$ cat src/rtl/ahb_bus_matrix_pkg.sv
// Shared AHB definitions for the bus-matrix output-stage arbiter.
// HTRANS / HBURST codes and the burst-length helper.
package ahb_bus_matrix_pkg;

    typedef enum logic [1:0] {
        HTRANS_IDLE   = 2'b00,
        HTRANS_BUSY   = 2'b01,
        HTRANS_NONSEQ = 2'b10,
        HTRANS_SEQ    = 2'b11
    } htrans_e;

    typedef enum logic [2:0] {
        HBURST_SINGLE = 3'b000,
        HBURST_INCR   = 3'b001,
        HBURST_WRAP4  = 3'b010,
        HBURST_INCR4  = 3'b011,
        HBURST_WRAP8  = 3'b100,
        HBURST_INCR8  = 3'b101,
        HBURST_WRAP16 = 3'b110,
        HBURST_INCR16 = 3'b111
    } hburst_e;

    // Beats still to come after the NONSEQ of a fixed-length burst.
    function automatic logic [3:0] burst_beats(input logic [2:0] hburst);
        logic [3:0] beats;
        beats = 4'd0;
        case (hburst)
            HBURST_WRAP4,
            HBURST_INCR4:  beats = 4'd3;
            HBURST_WRAP8,
            HBURST_INCR8:  beats = 4'd7;
            HBURST_WRAP16,
            HBURST_INCR16: beats = 4'd15;
            default:       beats = 4'd0;
        endcase
        return beats;
    endfunction

endpackage

$ cat src/rtl/ahb_bus_matrix_rr_pick.sv
// Combinational round-robin picker: first requester after 'last',
// wrapping modulo NUM_IN; 'none' when nobody requests.
module ahb_bus_matrix_rr_pick #(
    parameter int NUM_IN = 3,
    parameter int IDX_W  = 2
) (
    input  logic [NUM_IN-1:0] req,
    input  logic [IDX_W-1:0]  last,
    output logic [IDX_W-1:0]  idx,
    output logic              none
);

    // Scan from furthest to nearest so the nearest requester wins.
    always_comb begin
        logic [IDX_W-1:0] cand;
        idx  = last;
        none = 1'b1;
        cand = '0;
        for (int k = NUM_IN; k >= 1; k--) begin
            cand = IDX_W'((int'(last) + k) % NUM_IN);
            if (req[cand]) begin
                idx  = cand;
                none = 1'b0;
            end
        end
    end

endmodule

$ cat src/rtl/ahb_bus_matrix_arbiter_mi.sv
// Round-robin arbiter for one bus-matrix output stage; holds the grant
// through bursts and locked sequences, tracks the data-phase owner.
module ahb_bus_matrix_arbiter_mi
    import ahb_bus_matrix_pkg::*;
#(
    parameter int NUM_IN = 3,
    parameter int IDX_W  = 2
) (
    input  logic                  HCLK,
    input  logic                  HRESET,
    input  logic [NUM_IN-1:0]     req_in,
    input  logic [2*NUM_IN-1:0]   trans_in,
    input  logic [3*NUM_IN-1:0]   burst_in,
    input  logic [NUM_IN-1:0]     mastlock_in,
    input  logic                  HREADYM,
    output logic [IDX_W-1:0]      addr_in_port,
    output logic                  no_port,
    output logic [IDX_W-1:0]      data_in_port,
    output logic                  data_valid,
    output logic [NUM_IN-1:0]     active_in
);

    logic [IDX_W-1:0] grant_reg;
    logic             no_port_reg;
    logic [3:0]       beat_cnt;
    logic             hold_lock;

    logic [1:0]       trans_a [NUM_IN];
    logic [2:0]       burst_a [NUM_IN];

    for (genvar i = 0; i < NUM_IN; i++) begin : g_unpack
        assign trans_a[i] = trans_in[2*i +: 2];
        assign burst_a[i] = burst_in[3*i +: 3];
    end

    logic [1:0]       own_trans;
    logic             own_cont;
    logic             own_term;
    logic             hold;
    logic [IDX_W-1:0] pick_idx;
    logic             pick_none;
    logic [IDX_W-1:0] next_grant;
    logic             next_no_port;

    ahb_bus_matrix_rr_pick #(
        .NUM_IN (NUM_IN),
        .IDX_W  (IDX_W)
    ) u_pick (
        .req  (req_in),
        .last (grant_reg),
        .idx  (pick_idx),
        .none (pick_none)
    );

    assign own_trans = trans_a[grant_reg];
    assign own_cont  = (own_trans == HTRANS_SEQ) ||
                       (own_trans == HTRANS_BUSY);
    // IDLE/NONSEQ from the owner ends any burst early.
    assign own_term  = (own_trans == HTRANS_IDLE) ||
                       (own_trans == HTRANS_NONSEQ);

    assign hold = !no_port_reg &&
                  (hold_lock || own_cont ||
                   ((beat_cnt != 4'd0) && !own_term));

    always_comb begin
        next_grant   = grant_reg;
        next_no_port = 1'b1;
        if (hold) begin
            next_grant   = grant_reg;
            next_no_port = 1'b0;
        end else if (!pick_none) begin
            next_grant   = pick_idx;
            next_no_port = 1'b0;
        end
    end

    // A stalled transfer freezes the selection.
    assign addr_in_port = HREADYM ? next_grant   : grant_reg;
    assign no_port      = HREADYM ? next_no_port : no_port_reg;

    always_comb begin
        active_in = '0;
        if (!no_port) begin
            active_in[addr_in_port] = 1'b1;
        end
    end

    logic [1:0] addr_trans;
    logic [2:0] addr_burst;
    logic       addr_lock;

    assign addr_trans = trans_a[addr_in_port];
    assign addr_burst = burst_a[addr_in_port];
    assign addr_lock  = mastlock_in[addr_in_port];

    always_ff @(posedge HCLK) begin
        if (HRESET) begin
            grant_reg    <= IDX_W'(NUM_IN - 1);
            no_port_reg  <= 1'b1;
            beat_cnt     <= 4'd0;
            hold_lock    <= 1'b0;
            data_in_port <= '0;
            data_valid   <= 1'b0;
        end else if (HREADYM) begin
            grant_reg    <= next_grant;
            no_port_reg  <= next_no_port;
            data_in_port <= addr_in_port;
            data_valid   <= !no_port;
            if (no_port) begin
                beat_cnt  <= 4'd0;
                hold_lock <= 1'b0;
            end else begin
                case (addr_trans)
                    HTRANS_NONSEQ: beat_cnt <= burst_beats(addr_burst);
                    HTRANS_SEQ: begin
                        if (beat_cnt != 4'd0) begin
                            beat_cnt <= beat_cnt - 4'd1;
                        end
                    end
                    HTRANS_IDLE:   beat_cnt <= 4'd0;
                    default:       beat_cnt <= beat_cnt;
                endcase
                if (!addr_lock) begin
                    hold_lock <= 1'b0;
                end else if (addr_trans != HTRANS_IDLE) begin
                    hold_lock <= 1'b1;
                end
            end
        end
    end

endmodule

$ cat config.mk
export PLATFORM = ihp-sg13g2
export DESIGN_NAME = ahb_bus_matrix_arbiter_mi
export DESIGN_NICKNAME = d
export VERILOG_FILES = /design/src/rtl/ahb_bus_matrix_pkg.sv /design/src/rtl/ahb_bus_matrix_rr_pick.sv /design/src/rtl/ahb_bus_matrix_arbiter_mi.sv
export SDC_FILE = /design/constraint.sdc
export NUM_CORES = 1
export LEC_CHECK = 0
export BUFFER_PORTS_ARGS = -buffer_cell sg13g2_buf_4
export CORE_AREA = 18 18 81 84
export CTS_CLUSTER_DIAMETER = 150
export CTS_CLUSTER_SIZE = 6
export DETAILED_ROUTE_END_ITERATION = 8
export DIE_AREA = 0 0 99 102
export PLACE_DENSITY_LB_ADDON = 0.1
export SLEW_MARGIN = 20
export SYNTH_ARGS = -nofsm -noshare
export SYNTH_HDL_FRONTEND = slang
export SYNTH_SLANG_ARGS = --single-unit
$ cat constraint.sdc
create_clock -name HCLK -period 3.9 [get_ports HCLK]
set_clock_uncertainty 0.2 [all_clocks]
set_input_delay 0.39 -clock HCLK [delete_from_list [all_inputs] [get_ports HCLK]]
set_output_delay 0.39 -clock HCLK [all_outputs]
set_load 0.01 [all_outputs]
## After elaboration in Yosys (flattened, before gate mapping)

Index checks and enable logic that the tools add are counted.

| word-level totals | value |
|---|---|
| bits in latches | 0 |
| bits in read-only memories | 0 |
| register bits after elaboration | 11 |
| memories kept | 0 |
| input port bits | 24 |
| output and inout bits | 9 |
| RAM bits | 0 |

| cells by class | value |
|---|---|
| bitwise gates (word level) | 2 |
| shift-type cells | 0 |
| multiply operators | 0 |
| divide/modulo/power cells | 3 |
| $lt $le $gt $ge | 7 |
| $add $sub $neg | 4 |
| equal/unequal tests | 13 |
| muxes and demuxes | 39 |
| reductions and logical operators | 20 |

Operators with widths:

| operator | number |
|---|---|
| $mod 32x3->32 const B | 3 |
| $pmux 4 s3 | 2 |
| $mux 2 | 10 |
| $mux 1 | 14 |
| $eq 3x3->1 const B | 4 |
| $lt 2x3->1 const B | 4 |
| $mux 3 | 3 |
| $bmux 1 s2 | 4 |
| $bmux 2 s2 | 2 |
| $eq 2x2->1 const B | 4 |
| $mux 4 | 2 |
| $reduce_bool 4->1 | 2 |
| $add 2x2->3 const B | 2 |
| $bmux 3 s2 | 1 |
| $eq 3x2->1 const B | 2 |
| $ge 3x3->1 const B | 2 |
| $not 2->3 | 2 |
| $reduce_or 2->1 | 3 |
| $logic_not 2->1 | 2 |
| $logic_or 1x1->1 | 4 |
| $sub 4x1->4 const B | 1 |
| $add 2x1->3 const B | 1 |
| $logic_and 1x1->1 | 3 |
| $logic_not 1->1 | 3 |
| 8 further kinds | 8 |

## Depth between registers and ports, before layout

Gate-level depths: netlist (run 1).

| logic depth | value |
|---|---|
| word-level depth | 21 |
| gate-level depth with buffers | 8 |
| mapped depth without buffers | 7 |

## By module

A second synthesis (run 1) with hierarchy kept.

| second synthesis, totals | value |
|---|---|
| cell total of the unflattened synthesis | 80 |
| area total of the unflattened synthesis | 1046.9 um2 |

Modules (own cells, without submodules):

| module | sequential area each (um2) | area an instance (um2) | instances | cells an instance |
|---|---|---|---|---|
| ahb_bus_matrix_arbiter_mi | 342.9 | 943.5 | 1 | 68 |
| ahb_bus_matrix_rr_pick | 0.0 | 103.4 | 1 | 12 |

## Worst setup path after synthesis (run 1)

Ideal clock, no wire load.

| path | value |
|---|---|
| kind | input -> output |
| from | input trans_in[0] |
| to | output active_in[1] |
| stages on the path | 8 |
| arrival time | 1205 ps |
| setup slack | 2105 ps |
| path buffers | 1 |
| cells stage by stage | mux2_1 > or3_1 > a21oi_1 > or2_1 > and3_1 > buf_4 > inv_1 > nor2_1 |

| between the ends | value |
|---|---|
| cells in the longest elaborated chain, start to end | 16 |
| elaborated cells between the ends (all ways) | 24 |
| classes of those cells | 2 x order compare; 3 x eq/ne; 10 x mux; 9 x reduce/logical |

RTL lines:

| element | line | source |
|---|---|---|
| start: declaration | ahb_bus_matrix_arbiter_mi.sv:12 | `input logic [2*NUM_IN-1:0] trans_in,` |
| $bmux 2 s2 (*) | ahb_bus_matrix_arbiter_mi.sv:55 | `assign own_trans = trans_a[grant_reg];` |
| $mux 2 (not written as such) (*) (2 in series) | ahb_bus_matrix_arbiter_mi.sv:55 |  |
| $eq 2x2->1 / $logic_not 2->1 (equally long branches) | ahb_bus_matrix_arbiter_mi.sv:60, ahb_bus_matrix_arbiter_mi.sv:59 |  |
| $logic_or 1x1->1 | ahb_bus_matrix_arbiter_mi.sv:59 | `assign own_term = (own_trans == HTRANS_IDLE) \|\|` |
| $logic_not 1->1 | ahb_bus_matrix_arbiter_mi.sv:64 | `((beat_cnt != 4'd0) && !own_term));` |
| $logic_and 1x1->1 | ahb_bus_matrix_arbiter_mi.sv:64 |  |
| $logic_or 1x1->1 (*) | ahb_bus_matrix_arbiter_mi.sv:63 | `(hold_lock \|\| own_cont \|\|` |
| $logic_and 1x1->1 (*) | ahb_bus_matrix_arbiter_mi.sv:62 | `assign hold = !no_port_reg &&` |
| $mux 2 (*) | ahb_bus_matrix_arbiter_mi.sv:69 | `if (hold) begin` |
| $mux 2 (*) | - |  |
| named net addr_in_port[0] | ahb_bus_matrix_arbiter_mi.sv:16 | `output logic [IDX_W-1:0] addr_in_port,` |
| $lt 2x3->1 (not written as such) / $ge 2x1->1 (equally long branches) | ahb_bus_matrix_arbiter_mi.sv:85 | `active_in[addr_in_port] = 1'b1;` |
| $logic_and 1x1->1 (not written as such) | ahb_bus_matrix_arbiter_mi.sv:85 |  |
| $mux 1 (not written as such) | ahb_bus_matrix_arbiter_mi.sv:85 |  |
| $demux 1 s2 (*) | ahb_bus_matrix_arbiter_mi.sv:85 |  |
| $mux 3 (*) | ahb_bus_matrix_arbiter_mi.sv:84 | `if (!no_port) begin` |
| end: declaration | ahb_bus_matrix_arbiter_mi.sv:20 | `output logic [NUM_IN-1:0] active_in` |

Mark *: on every way through the listed nets, which the timed path passes. The rest lies on a longest branch. The select of a mux whose other input is x is not followed.

## Worst setup path in the final report (run 1)

| path | value |
|---|---|
| from | register grant_reg[1] |
| to | output active_in[0] |

| between the ends | value |
|---|---|
| cells in the longest elaborated chain, start to end | 17 |
| elaborated cells between the ends (all ways) | 45 |
| classes of those cells | 3 x add/sub; 3 x div; 2 x order compare; 3 x eq/ne; 24 x mux; 1 x bitwise; 9 x reduce/logical |

RTL lines:

| element | line | source |
|---|---|---|
| start: declaration | ahb_bus_matrix_arbiter_mi.sv:23 | `logic [IDX_W-1:0] grant_reg;` |
| start signal: assignment | ahb_bus_matrix_arbiter_mi.sv:99 | `grant_reg <= IDX_W'(NUM_IN - 1);` |
| start signal: assignment | ahb_bus_matrix_arbiter_mi.sv:106 | `grant_reg <= next_grant;` |
| parallel branches: the longest is 16 deep, another holds $mod 32x3->32 | - |  |
| $mux 3 (*) | ahb_bus_matrix_arbiter_mi.sv:84 |  |

Mark *: on every way between the ends. The select of a mux whose other input is x is not followed.

==> reports/metrics.yaml, run 1 <==
yosys:
  yosysTopAreaCell: "dfrbpq_1"
  syn_inst: 72
  synthTopCellsByArea: "dfrbpq_1 (36%), nor2_1 (6.8%), inv_1 (5.7%)"
  synth_top_area_share: 0.358
  synth_flop_cell: "dfrbpq_1"
  synth.avg_cell_area_um2: 13.3
  synth.distinct_cells: 23
  ys_ff_latch: 7
  synth_area_um2: 958
  yosysWarningCount: 1
  ys_seq_area_frac: 0.358
clocking:
  numCtsBuffers: 3
  cts_root_buf: "buf_2"
  numClockSinks: 7
  cts_resized: 0
  holdBufCountCts: 0
  postCtsSetupBuffers: 0
  clk_pin_slew_ns: 0.05
  clock_path_buffers: 2
  htree_num_levels: 1
  tritoncts: "built"
  clock_latency_ns: 0.16
worst_setup_path:
  cp_max_fo: 7
  path_delay_family: "compound AO/OA/AOI/OAI gates"
  r2r-end: "hold_lock"
  ff2ff_setup_slack_ns: 1.81
  crit_path_end_kind: "primary output"
  max_stage_delay_ns: 0.37
  reg2reg_from: "grant_reg[1]"
  cp.required_ns: 3.31
  reg2reg_depth: 8
  cp_cell_sequence: "mux2_1 > or3_1 > a21o_1 > a221oi_1 > nand2_1 > nor2_1 > buf_4"
  crit_type: "flop to primary output"
  startpoint: "grant_reg[1]"
  arrival_ns: 1.58
  timing.critical_path.buf_inv: 1
  setup.worst_path.start_class: "flop"
  critPathSlowestCell: "a221oi_1"
min_path:
  hold_path_end: "hold_lock"
  min_from: "hold_lock"
  hold_class: "flop to flop"
  min_path_cells: 2
drt:
  metal3_wirelength_um: 1020
  dr.first_iter.drc_count: 50
  via_per_inst: 4.91
  wl_metal2_um: 1120
  drc_errors: 0
  drt_pre_antenna_iters: 5
  vias: 511
  wl_per_cell_um: 20.7
  wl_metal4_um: 20
  drt_wl_total_um: 2150
  ant_nets: 0
flow_run:
  cap_violations: 0
status:
  status: "completed"
timing:
  setup_viol: 0
  drv_fanout: 0
  tns_ns: 0
  post-route-period-util: 0.556
  fin_crit_ns: 2.17
  whs_ns: 0.143
  worst_pin_slew_ns: 0.442
  slew_violations: 0
  hold_violations: 0
  fmax_ghz: 0.461
  slew_headroom: 0.824
  grt_setup_unrepaired: "false"
pwr:
  total_power_uw: 186
  power_density_nw_per_um2: 140
  leakage_nw: 174
  irDropWorstVdd_v: 0.000676
global_route:
  grt_pass1_wl_um: 3360
  antenna_found_initial: 0
  grt_pass1_vias: 553
  grt_max_degree: 8
  grtUsageTotal: 0.0321
  grt.overflow.total: 0
floorplanning:
  die_y_um: 102
  tap_cells: 0
  core_um2: 4010
  rows: 17
  die_w_um: 99
  design.die.area_um2: 10100
  io_pins: 33
  start_util: 0.239
final_layout:
  fin_cells: 104
  num-nets-final: 129
  most-common-layout-cells: "buf_4 (23), inv_1 (11), nor2_1 (9)"
  n_antenna_cell: 0
  fin_util: 0.332
  drive_gt1_frac: 0.260
  final_common_cell: "buf_4"
  nFillCells: 271
  synthToLayoutAreaGrowth_pct: 38.8
placed_design:
  place.gp.congestion: 0.485
  portBuffers: 23
  dp_hpwl_um: 1800
  dp.cells: 100
==> per-stage QoR <==
| stage | cell area (um^2) | worst slack (ns) |
|---|---|---|
| finish | 1330 | 1.73 |
| global route | 1330 | 1.55 |
| CTS | 1330 | 1.69 |
| detailed placement | 1300 | 1.64 |
| global placement | 1300 | 1.68 |
| floorplan | 1000 | 2.10 |
==> worst max-delay path by stage <==
stage	endpoint	slack (ns)	cells past startpoint
after floorplan	active_in[1]	2.10	8
after global placement	hold_lock	1.68	9
after detailed placement	hold_lock	1.64	9
after CTS	active_in[1]	1.69	7
after global routing	active_in[0]	1.55	7
final	active_in[0]	1.73	7
==> synth_stat cells, types with 3 or more instances <==
library cell / instances
a21oi_1: 6
and2_1: 3
dfrbpq_1: 7
inv_1: 10
nand2_1: 7
nor2_1: 9
nor3_1: 4
o21ai_1: 3
or2_1: 3
==> worst register-to-register path: cells and delay by family, from the launching register on <==
kind	cells	stage delay, ns
simple gates	1	0.16
buf+inv	1	0.22
mux	3	0.51
compound gates	3	0.63
flops	1	0.26
==> metal layers <==
| layer | vias to the layer above | track usage | share of wire |
|---|---|---|---|
| Metal1 | 299 | - | - |
| Metal2 | 208 | 0.0804 | 0.52 |
| Metal3 | 4 | 0.0509 | 0.47 |
| Metal4 | 0 | 0 | 0.0093 |
| Metal5 | - | 0 | 0 |
==> where the power goes <==
group	internal (mW)	switching, mW
registers	0.102	0.00287
clock network	0.0160	0.0180
logic	0.0264	0.0206
==> cell type report <==
| type | instances | area (um^2) | share of cell area |
|---|---|---|---|
| clock inverters | 1 | 5.44 | 0.00409 |
| tie cells | 7 | 50.8 | 0.0382 |
| clock buffers | 3 | 27.2 | 0.0205 |
| repair buffers | 25 | 348 | 0.262 |
| flip-flops and latches | 7 | 343 | 0.258 |
| inverters | 10 | 54.4 | 0.0409 |
| multi-input cells | 51 | 501 | 0.377 |
==> kinds of logic after synthesis <==
group / Yosys count / share of synthesized area
AOI/OAI and AO/OA: 14 / 0.153
buffers and inverters: 13 / 0.112
DFF: 7 / 0.358
muxes: 3 / 0.0587
other: 1 / 0.00758
and+or+nand+nor: 34 / 0.311
Power figures use the tool's default switching activity.
==> run 2, diff against run 1 <==
==> constraint.sdc (replaced) <==
create_clock -name HCLK -period 1.91 [get_ports HCLK]
set_clock_uncertainty 0.2 [all_clocks]
set_input_delay 0.191 -clock HCLK [delete_from_list [all_inputs] [get_ports HCLK]]
set_output_delay 0.191 -clock HCLK [all_outputs]
set_load 0.01 [all_outputs]
==> run 2 against run 1 <==
Effect of this change: via count increased by 12%; clock-buffer cell count did not move; global-route usage rose by 0.16 points; final cell count rose by 7.7%; largest power group unchanged.
==> reports/metrics.yaml, run 2 (same netlist as run 1, synthesis figures left out) <==
clocking:
  tritoncts: "built"
  numClockSinks: 7  # unchanged
  htree_num_levels: 1  # unchanged
  clock_latency_ns: 0.15  # about the same
  clk_pin_slew_ns: 0.04  # about the same
  cts_root_buf: "buf_2"
  numCtsBuffers: 3  # unchanged
  clock_path_buffers: 2  # unchanged
worst_setup_path:
  setup.worst_path.start_class: "flop"
  crit_type: "flop to primary output"
  crit_path_end_kind: "primary output"
  cp.required_ns: 1.52  # -1.79 ns
  cp_max_fo: 5  # -2
  ff2ff_setup_slack_ns: 0.17  # -1.64 ns
  arrival_ns: 1.38  # -0.20 ns
timing:
  worst_pin_slew_ns: 0.185  # -0.258 ns
  grt_setup_unrepaired: "false"
  post-route-period-util: 0.926
  fmax_ghz: 0.566
  fin_crit_ns: 1.77
  slew_headroom: 0.926  # +0.103
  tns_ns: 0  # unchanged
  setup_viol: 0  # unchanged
  drv_fanout: 0  # unchanged
  hold_violations: 0  # unchanged
  slew_violations: 0  # unchanged
  whs_ns: 0.108  # -0.0346 ns
drt:
  metal3_wirelength_um: 1050  # +3.2%
  wl_metal4_um: 5  # -75%
  wl_metal2_um: 1150  # +2.9%
  ant_nets: 0  # unchanged
  dr.first_iter.drc_count: 44  # -12%
  drt_wl_total_um: 2200  # +2.2%
  wl_per_cell_um: 19.7  # -5.1%
  via_per_inst: 5.09  # +3.6%
  drt_pre_antenna_iters: 4  # -1
  drc_errors: 0  # unchanged
  top_layer: "Metal4"
  vias: 570  # +12%
pwr:
  seqPwrFrac: 0.547  # -0.016
  sw_frac_of_total: 0.219  # -0.00432
  p_sw_uw: 85.2  # +110%
  power_density_nw_per_um2: 275  # +97%
  pwr-share-clk: 0.167  # -0.017
  irDropWorstVdd_v: 0.00245  # +260%
  total_power_uw: 390  # +110%
  leakage_nw: 165  # -5.5%
  pwr-share-comb: 0.286  # +0.033
  p_int_uw: 304  # +110%
floorplanning:
  die_w_um: 99  # unchanged
  rows: 17  # unchanged
  start_util: 0.239  # unchanged
  io_pins: 33  # unchanged
  design.die.area_um2: 10100  # unchanged
  core_um2: 4010  # unchanged
  die_y_um: 102  # unchanged
  tap_cells: 0  # unchanged
final_layout:
  n_antenna_cell: 0  # unchanged
  design_area_um2: 1420  # +6.5%
  fin_util: 0.353  # +0.0217
  num-nets-final: 137  # +6.2%
  drive_gt1_frac: 0.313  # +0.0529
  most-common-layout-cells: "buf_4 (23), inv_1 (11), nor2_1 (8)"
  regArea_um2: 345  # +0.53%
  nFillCells: 288  # +6.3%
  synthToLayoutAreaGrowth_pct: 47.9
  final_common_cell: "buf_4"
  multi_input_area_um2: 513  # +2.5%
min_path:
  hold_class: "input pin to flop"
status:
  status: "completed"
placed_design:
  portBuffers: 23  # unchanged
  dp_hpwl_um: 1870  # +3.5%
  place_area_um2: 1310  # +1.1%
  place.gp.congestion: 0.481  # -0.83%
global_route:
  grt_pass1_vias: 605  # +9.4%
  antenna_found_initial: 0  # unchanged
  grt_max_degree: 8  # unchanged
  grt.overflow.total: 0  # unchanged
  grtUsageTotal: 0.0337  # +0.00156
  grt_pass1_wl_um: 3610  # +7.3%
flow_run:
  cap_violations: 0  # unchanged
## run 2: through the flow
stage / instances / setup slack [ns]
2_1_floorplan: 78 / 0.246
6_report: 112 / 0.142
3_5_place_dp: 102 / 0.146
4_1_cts: 108 / 0.0288
5_1_grt: 112 / 0.00860
3_3_place_gp: 102 / 0.139
## run 2: per-layer routing
| layer | vias to the layer above | GRT usage |
|---|---|---|
| Metal1 | 316 | - |
| Metal2 | 252 | 0.0842 |
| Metal3 | 2 | 0.0535 |
| Metal4 | 0 | 0 |
| Metal5 | - | 0 |
## run 2: worst max-delay path, stage by stage (launching register included)
cell,delay (ns)
dfrbpq_2,0.20
mux2_1,0.16
or3_1,0.19
a21o_1,0.12
a221oi_1,0.18
buf_2,0.15
nand2_2,0.06
nor2_1,0.07
buf_4,0.10
## run 2: final timing paths
kind                                      start              end  depth (start not counted)
worst max-delay path               grant_reg[1]     active_in[1]                          8
worst min-delay path             mastlock_in[1]        hold_lock                          4
worst max register to register     grant_reg[1]        hold_lock                          8
worst min register to register  data_in_port[0]  data_in_port[0]                          2
## run 2: what timing repair did
item / CTS / global route
setup endpoints to repair: 3 / 4
resized for setup: 0 / 8
hold buffers: 1 / 0
hold endpoints to repair: 1 / 0
pin swaps: 1 / 2
setup buffers: 1 / 4
cloned: 0 / 0
## run 2: final cells by class
| cell class | instances | share of cell area |
|---|---|---|
| Clock buffer | 3 | 0.0192 |
| Clock inverter | 1 | 0.00384 |
| Inverter | 10 | 0.0384 |
| Multi-Input combinational cell | 51 | 0.362 |
| Sequential cell | 7 | 0.243 |
| Tie cell | 7 | 0.0359 |
| Timing Repair Buffer | 33 | 0.297 |
## run 2: power groups by stage
stage	clock, mW	sequential, mW	combinational [mW]
CTS	0.0687	0.213	0.104
global placement	0	0.215	0.101
finish	0.0652	0.213	0.111
floorplan	0	0.216	0.0541
global route	0.0749	0.214	0.125
detailed placement	0	0.215	0.101
==> run 3, diff against run 2 <==
==> constraint.sdc (replaced) <==
create_clock -name HCLK -period 1.45 [get_ports HCLK]
set_clock_uncertainty 0.2 [all_clocks]
set_input_delay 0.145 -clock HCLK [delete_from_list [all_inputs] [get_ports HCLK]]
set_output_delay 0.145 -clock HCLK [all_outputs]
set_load 0.01 [all_outputs]
==> run 3 against run 2 <==
Effect of this change: the flow now finishes with violations (negative setup slack); clock-buffer cell count stayed put; via count is 12% higher; flip-flop and latch count stayed put; core utilization is 4.8 points higher; clock power is 45% higher.
==> reports/metrics.yaml, run 3 (same netlist as run 1, synthesis figures left out) <==
final_layout:
  most-common-layout-cells: "buf_4 (24), buf_1 (22), inv_1 (11)"
  fin_util: 0.401  # +0.0480
  num-nets-final: 158  # +15%
  final_common_cell: "buf_4"
  fin_cells: 133  # +19%
  n_antenna_cell: 0  # unchanged
  drive_gt1_frac: 0.338  # +0.0258
  synthToLayoutAreaGrowth_pct: 68.0
clocking:
  clock_path_buffers: 2  # unchanged
  numCtsBuffers: 3  # unchanged
  tritoncts: "built"
  numClockSinks: 7  # unchanged
  clk_pin_slew_ns: 0.06  # +0.02 ns
  htree_num_levels: 1  # unchanged
  cts_root_buf: "buf_2"
  clock_latency_ns: 0.16  # about the same
floorplanning:
  core_um2: 4010  # unchanged
  die_y_um: 102  # unchanged
  tap_cells: 0  # unchanged
  die_w_um: 99  # unchanged
  rows: 17  # unchanged
  io_pins: 33  # unchanged
  start_util: 0.239  # unchanged
  design.die.area_um2: 10100  # unchanged
worst_setup_path:
  crit_path_end_kind: "flop"
  cp_max_fo: 4  # -1
  cp.required_ns: 1.28  # -0.24 ns
  arrival_ns: 1.51  # +0.13 ns
  setup.worst_path.start_class: "flop"
  reg2reg_depth: 9  # +1
  critPathSlowestCell: "dfrbpq_2"
  max_stage_delay_ns: 0.20  # about the same
  ff2ff_setup_slack_ns: -0.23  # -0.40 ns
  r2r-end: "hold_lock"
  crit_type: "flop to flop"
  cp_cell_sequence: "mux2_1 > or3_1 > a21o_1 > a221oi_1 > buf_2 > buf_2 > and3_1 > a21oi_1 > a221oi_1"
  reg2reg_from: "grant_reg[1]"
placed_design:
  portBuffers: 23  # unchanged
  dp.cells: 116  # +14%
  pre_cts_ws_ns: -0.187  # -0.333 ns
  dp_hpwl_um: 2050  # +9.8%
  place.gp.congestion: 0.476  # -1.0%
global_route:
  grt_max_degree: 8  # unchanged
  grt.overflow.total: 0  # unchanged
  grt_pass1_wl_um: 4130  # +15%
  grt_pass1_vias: 703  # +16%
  antenna_found_initial: 0  # unchanged
  grtUsageTotal: 0.0390  # +0.00532
timing:
  post-route-period-util: 1.16
  slew_headroom: 0.925  # -0.00122
  grt_setup_unrepaired: "true"
  drv_fanout: 0  # unchanged
  setup_viol: 11  # +11
  tns_ns: -1.76  # -1.76 ns
  slew_violations: 0  # unchanged
  fin_crit_ns: 1.68
  hold_violations: 0  # unchanged
  fmax_ghz: 0.595
  worst_pin_slew_ns: 0.188  # +0.00306 ns
  setup_ws_ns: -0.229  # -0.371 ns
pwr:
  leakage_nw: 157  # -4.9%
  irDropWorstVdd_v: 0.00604  # +150%
  power_density_nw_per_um2: 341  # +24%
drt:
  drt_pre_antenna_iters: 4  # unchanged
  vias: 637  # +12%
  wl_per_cell_um: 19.7  # +0.20%
  drc_errors: 0  # unchanged
  via_per_inst: 4.79  # -5.9%
  ant_nets: 0  # unchanged
  drt_wl_total_um: 2620  # +19%
  dr.first_iter.drc_count: 30  # -32%
min_path:
  hold_path_end: "hold_lock"
  hold_class: "input pin to flop"
  min_path_cells: 4  # unchanged
  min_from: "mastlock_in[1]"
status:
  violations: "negative setup slack"
  status: "finished with violations"
flow_run:
  cap_violations: 0  # unchanged
[run 3: worst max-delay path, delay by kind of cell, from the launching register on]
family                 cells  cell delay (ns)
buffers and inverters      2             0.23
flip-flops                 1             0.20
AND/OR/NAND/NOR            2             0.26
AO/OA/AOI/OAI              4             0.48
multiplexers               1             0.16
[run 3: routing by layer]
| layer | part of all wire | wire, um | up-vias | GRT usage |
|---|---|---|---|---|
| Metal1 | - | - | 362 | - |
| Metal2 | 0.55 | 1440 | 271 | 0.101 |
| Metal3 | 0.44 | 1160 | 4 | 0.0587 |
| Metal4 | 0.0073 | 19 | 0 | 0.000940 |
| Metal5 | 0 | 0 | - | 0 |
[run 3: power by group]
part	total, mW	internal [mW]	switching (mW)
registers	0.280	0.274	0.00581
clock network	0.0948	0.0431	0.0515
logic	0.174	0.100	0.0742
[run 3: through the flow]
step                      cell area [um^2]  power (mW)  hold WS [ns]
after floorplan                       1000       0.356      0.000853
after global placement                1420       0.430        0.0794
after detailed placement              1420       0.430        0.0797
after CTS                             1590       0.547        0.0441
after global routing                  1610       0.584        0.0531
final                                 1610       0.549        0.0446
[run 3: final cells by class]
class                      count  area (um^2)
inverter                      10         54.4
clock buffer                   3         27.2
multi-input combinational     51          539
fill                         273         2400
tie                            7         50.8
timing repair buffer          54          588
clock inverter                 1         5.44
sequential                     7          345
[run 3: repair_timing]
action,4_1_cts,5_1_grt
hold endpoints to repair,1,0
gates resized for setup,12,3
hold buffers,1,0
setup endpoints to repair,10,13
setup buffers,11,1
pin swaps,3,1
[run 3: worst max-delay path by stage]
stage	startpoint	endpoint	slack (ns)	cells past startpoint
CTS	grant_reg[1]	hold_lock	-0.21	9
global placement	grant_reg[1]	hold_lock	-0.19	8
global route	grant_reg[1]	hold_lock	-0.35	9
finish	grant_reg[1]	hold_lock	-0.23	9
detailed placement	grant_reg[1]	hold_lock	-0.19	8
floorplan	grant_reg[1]	hold_lock	-0.18	8
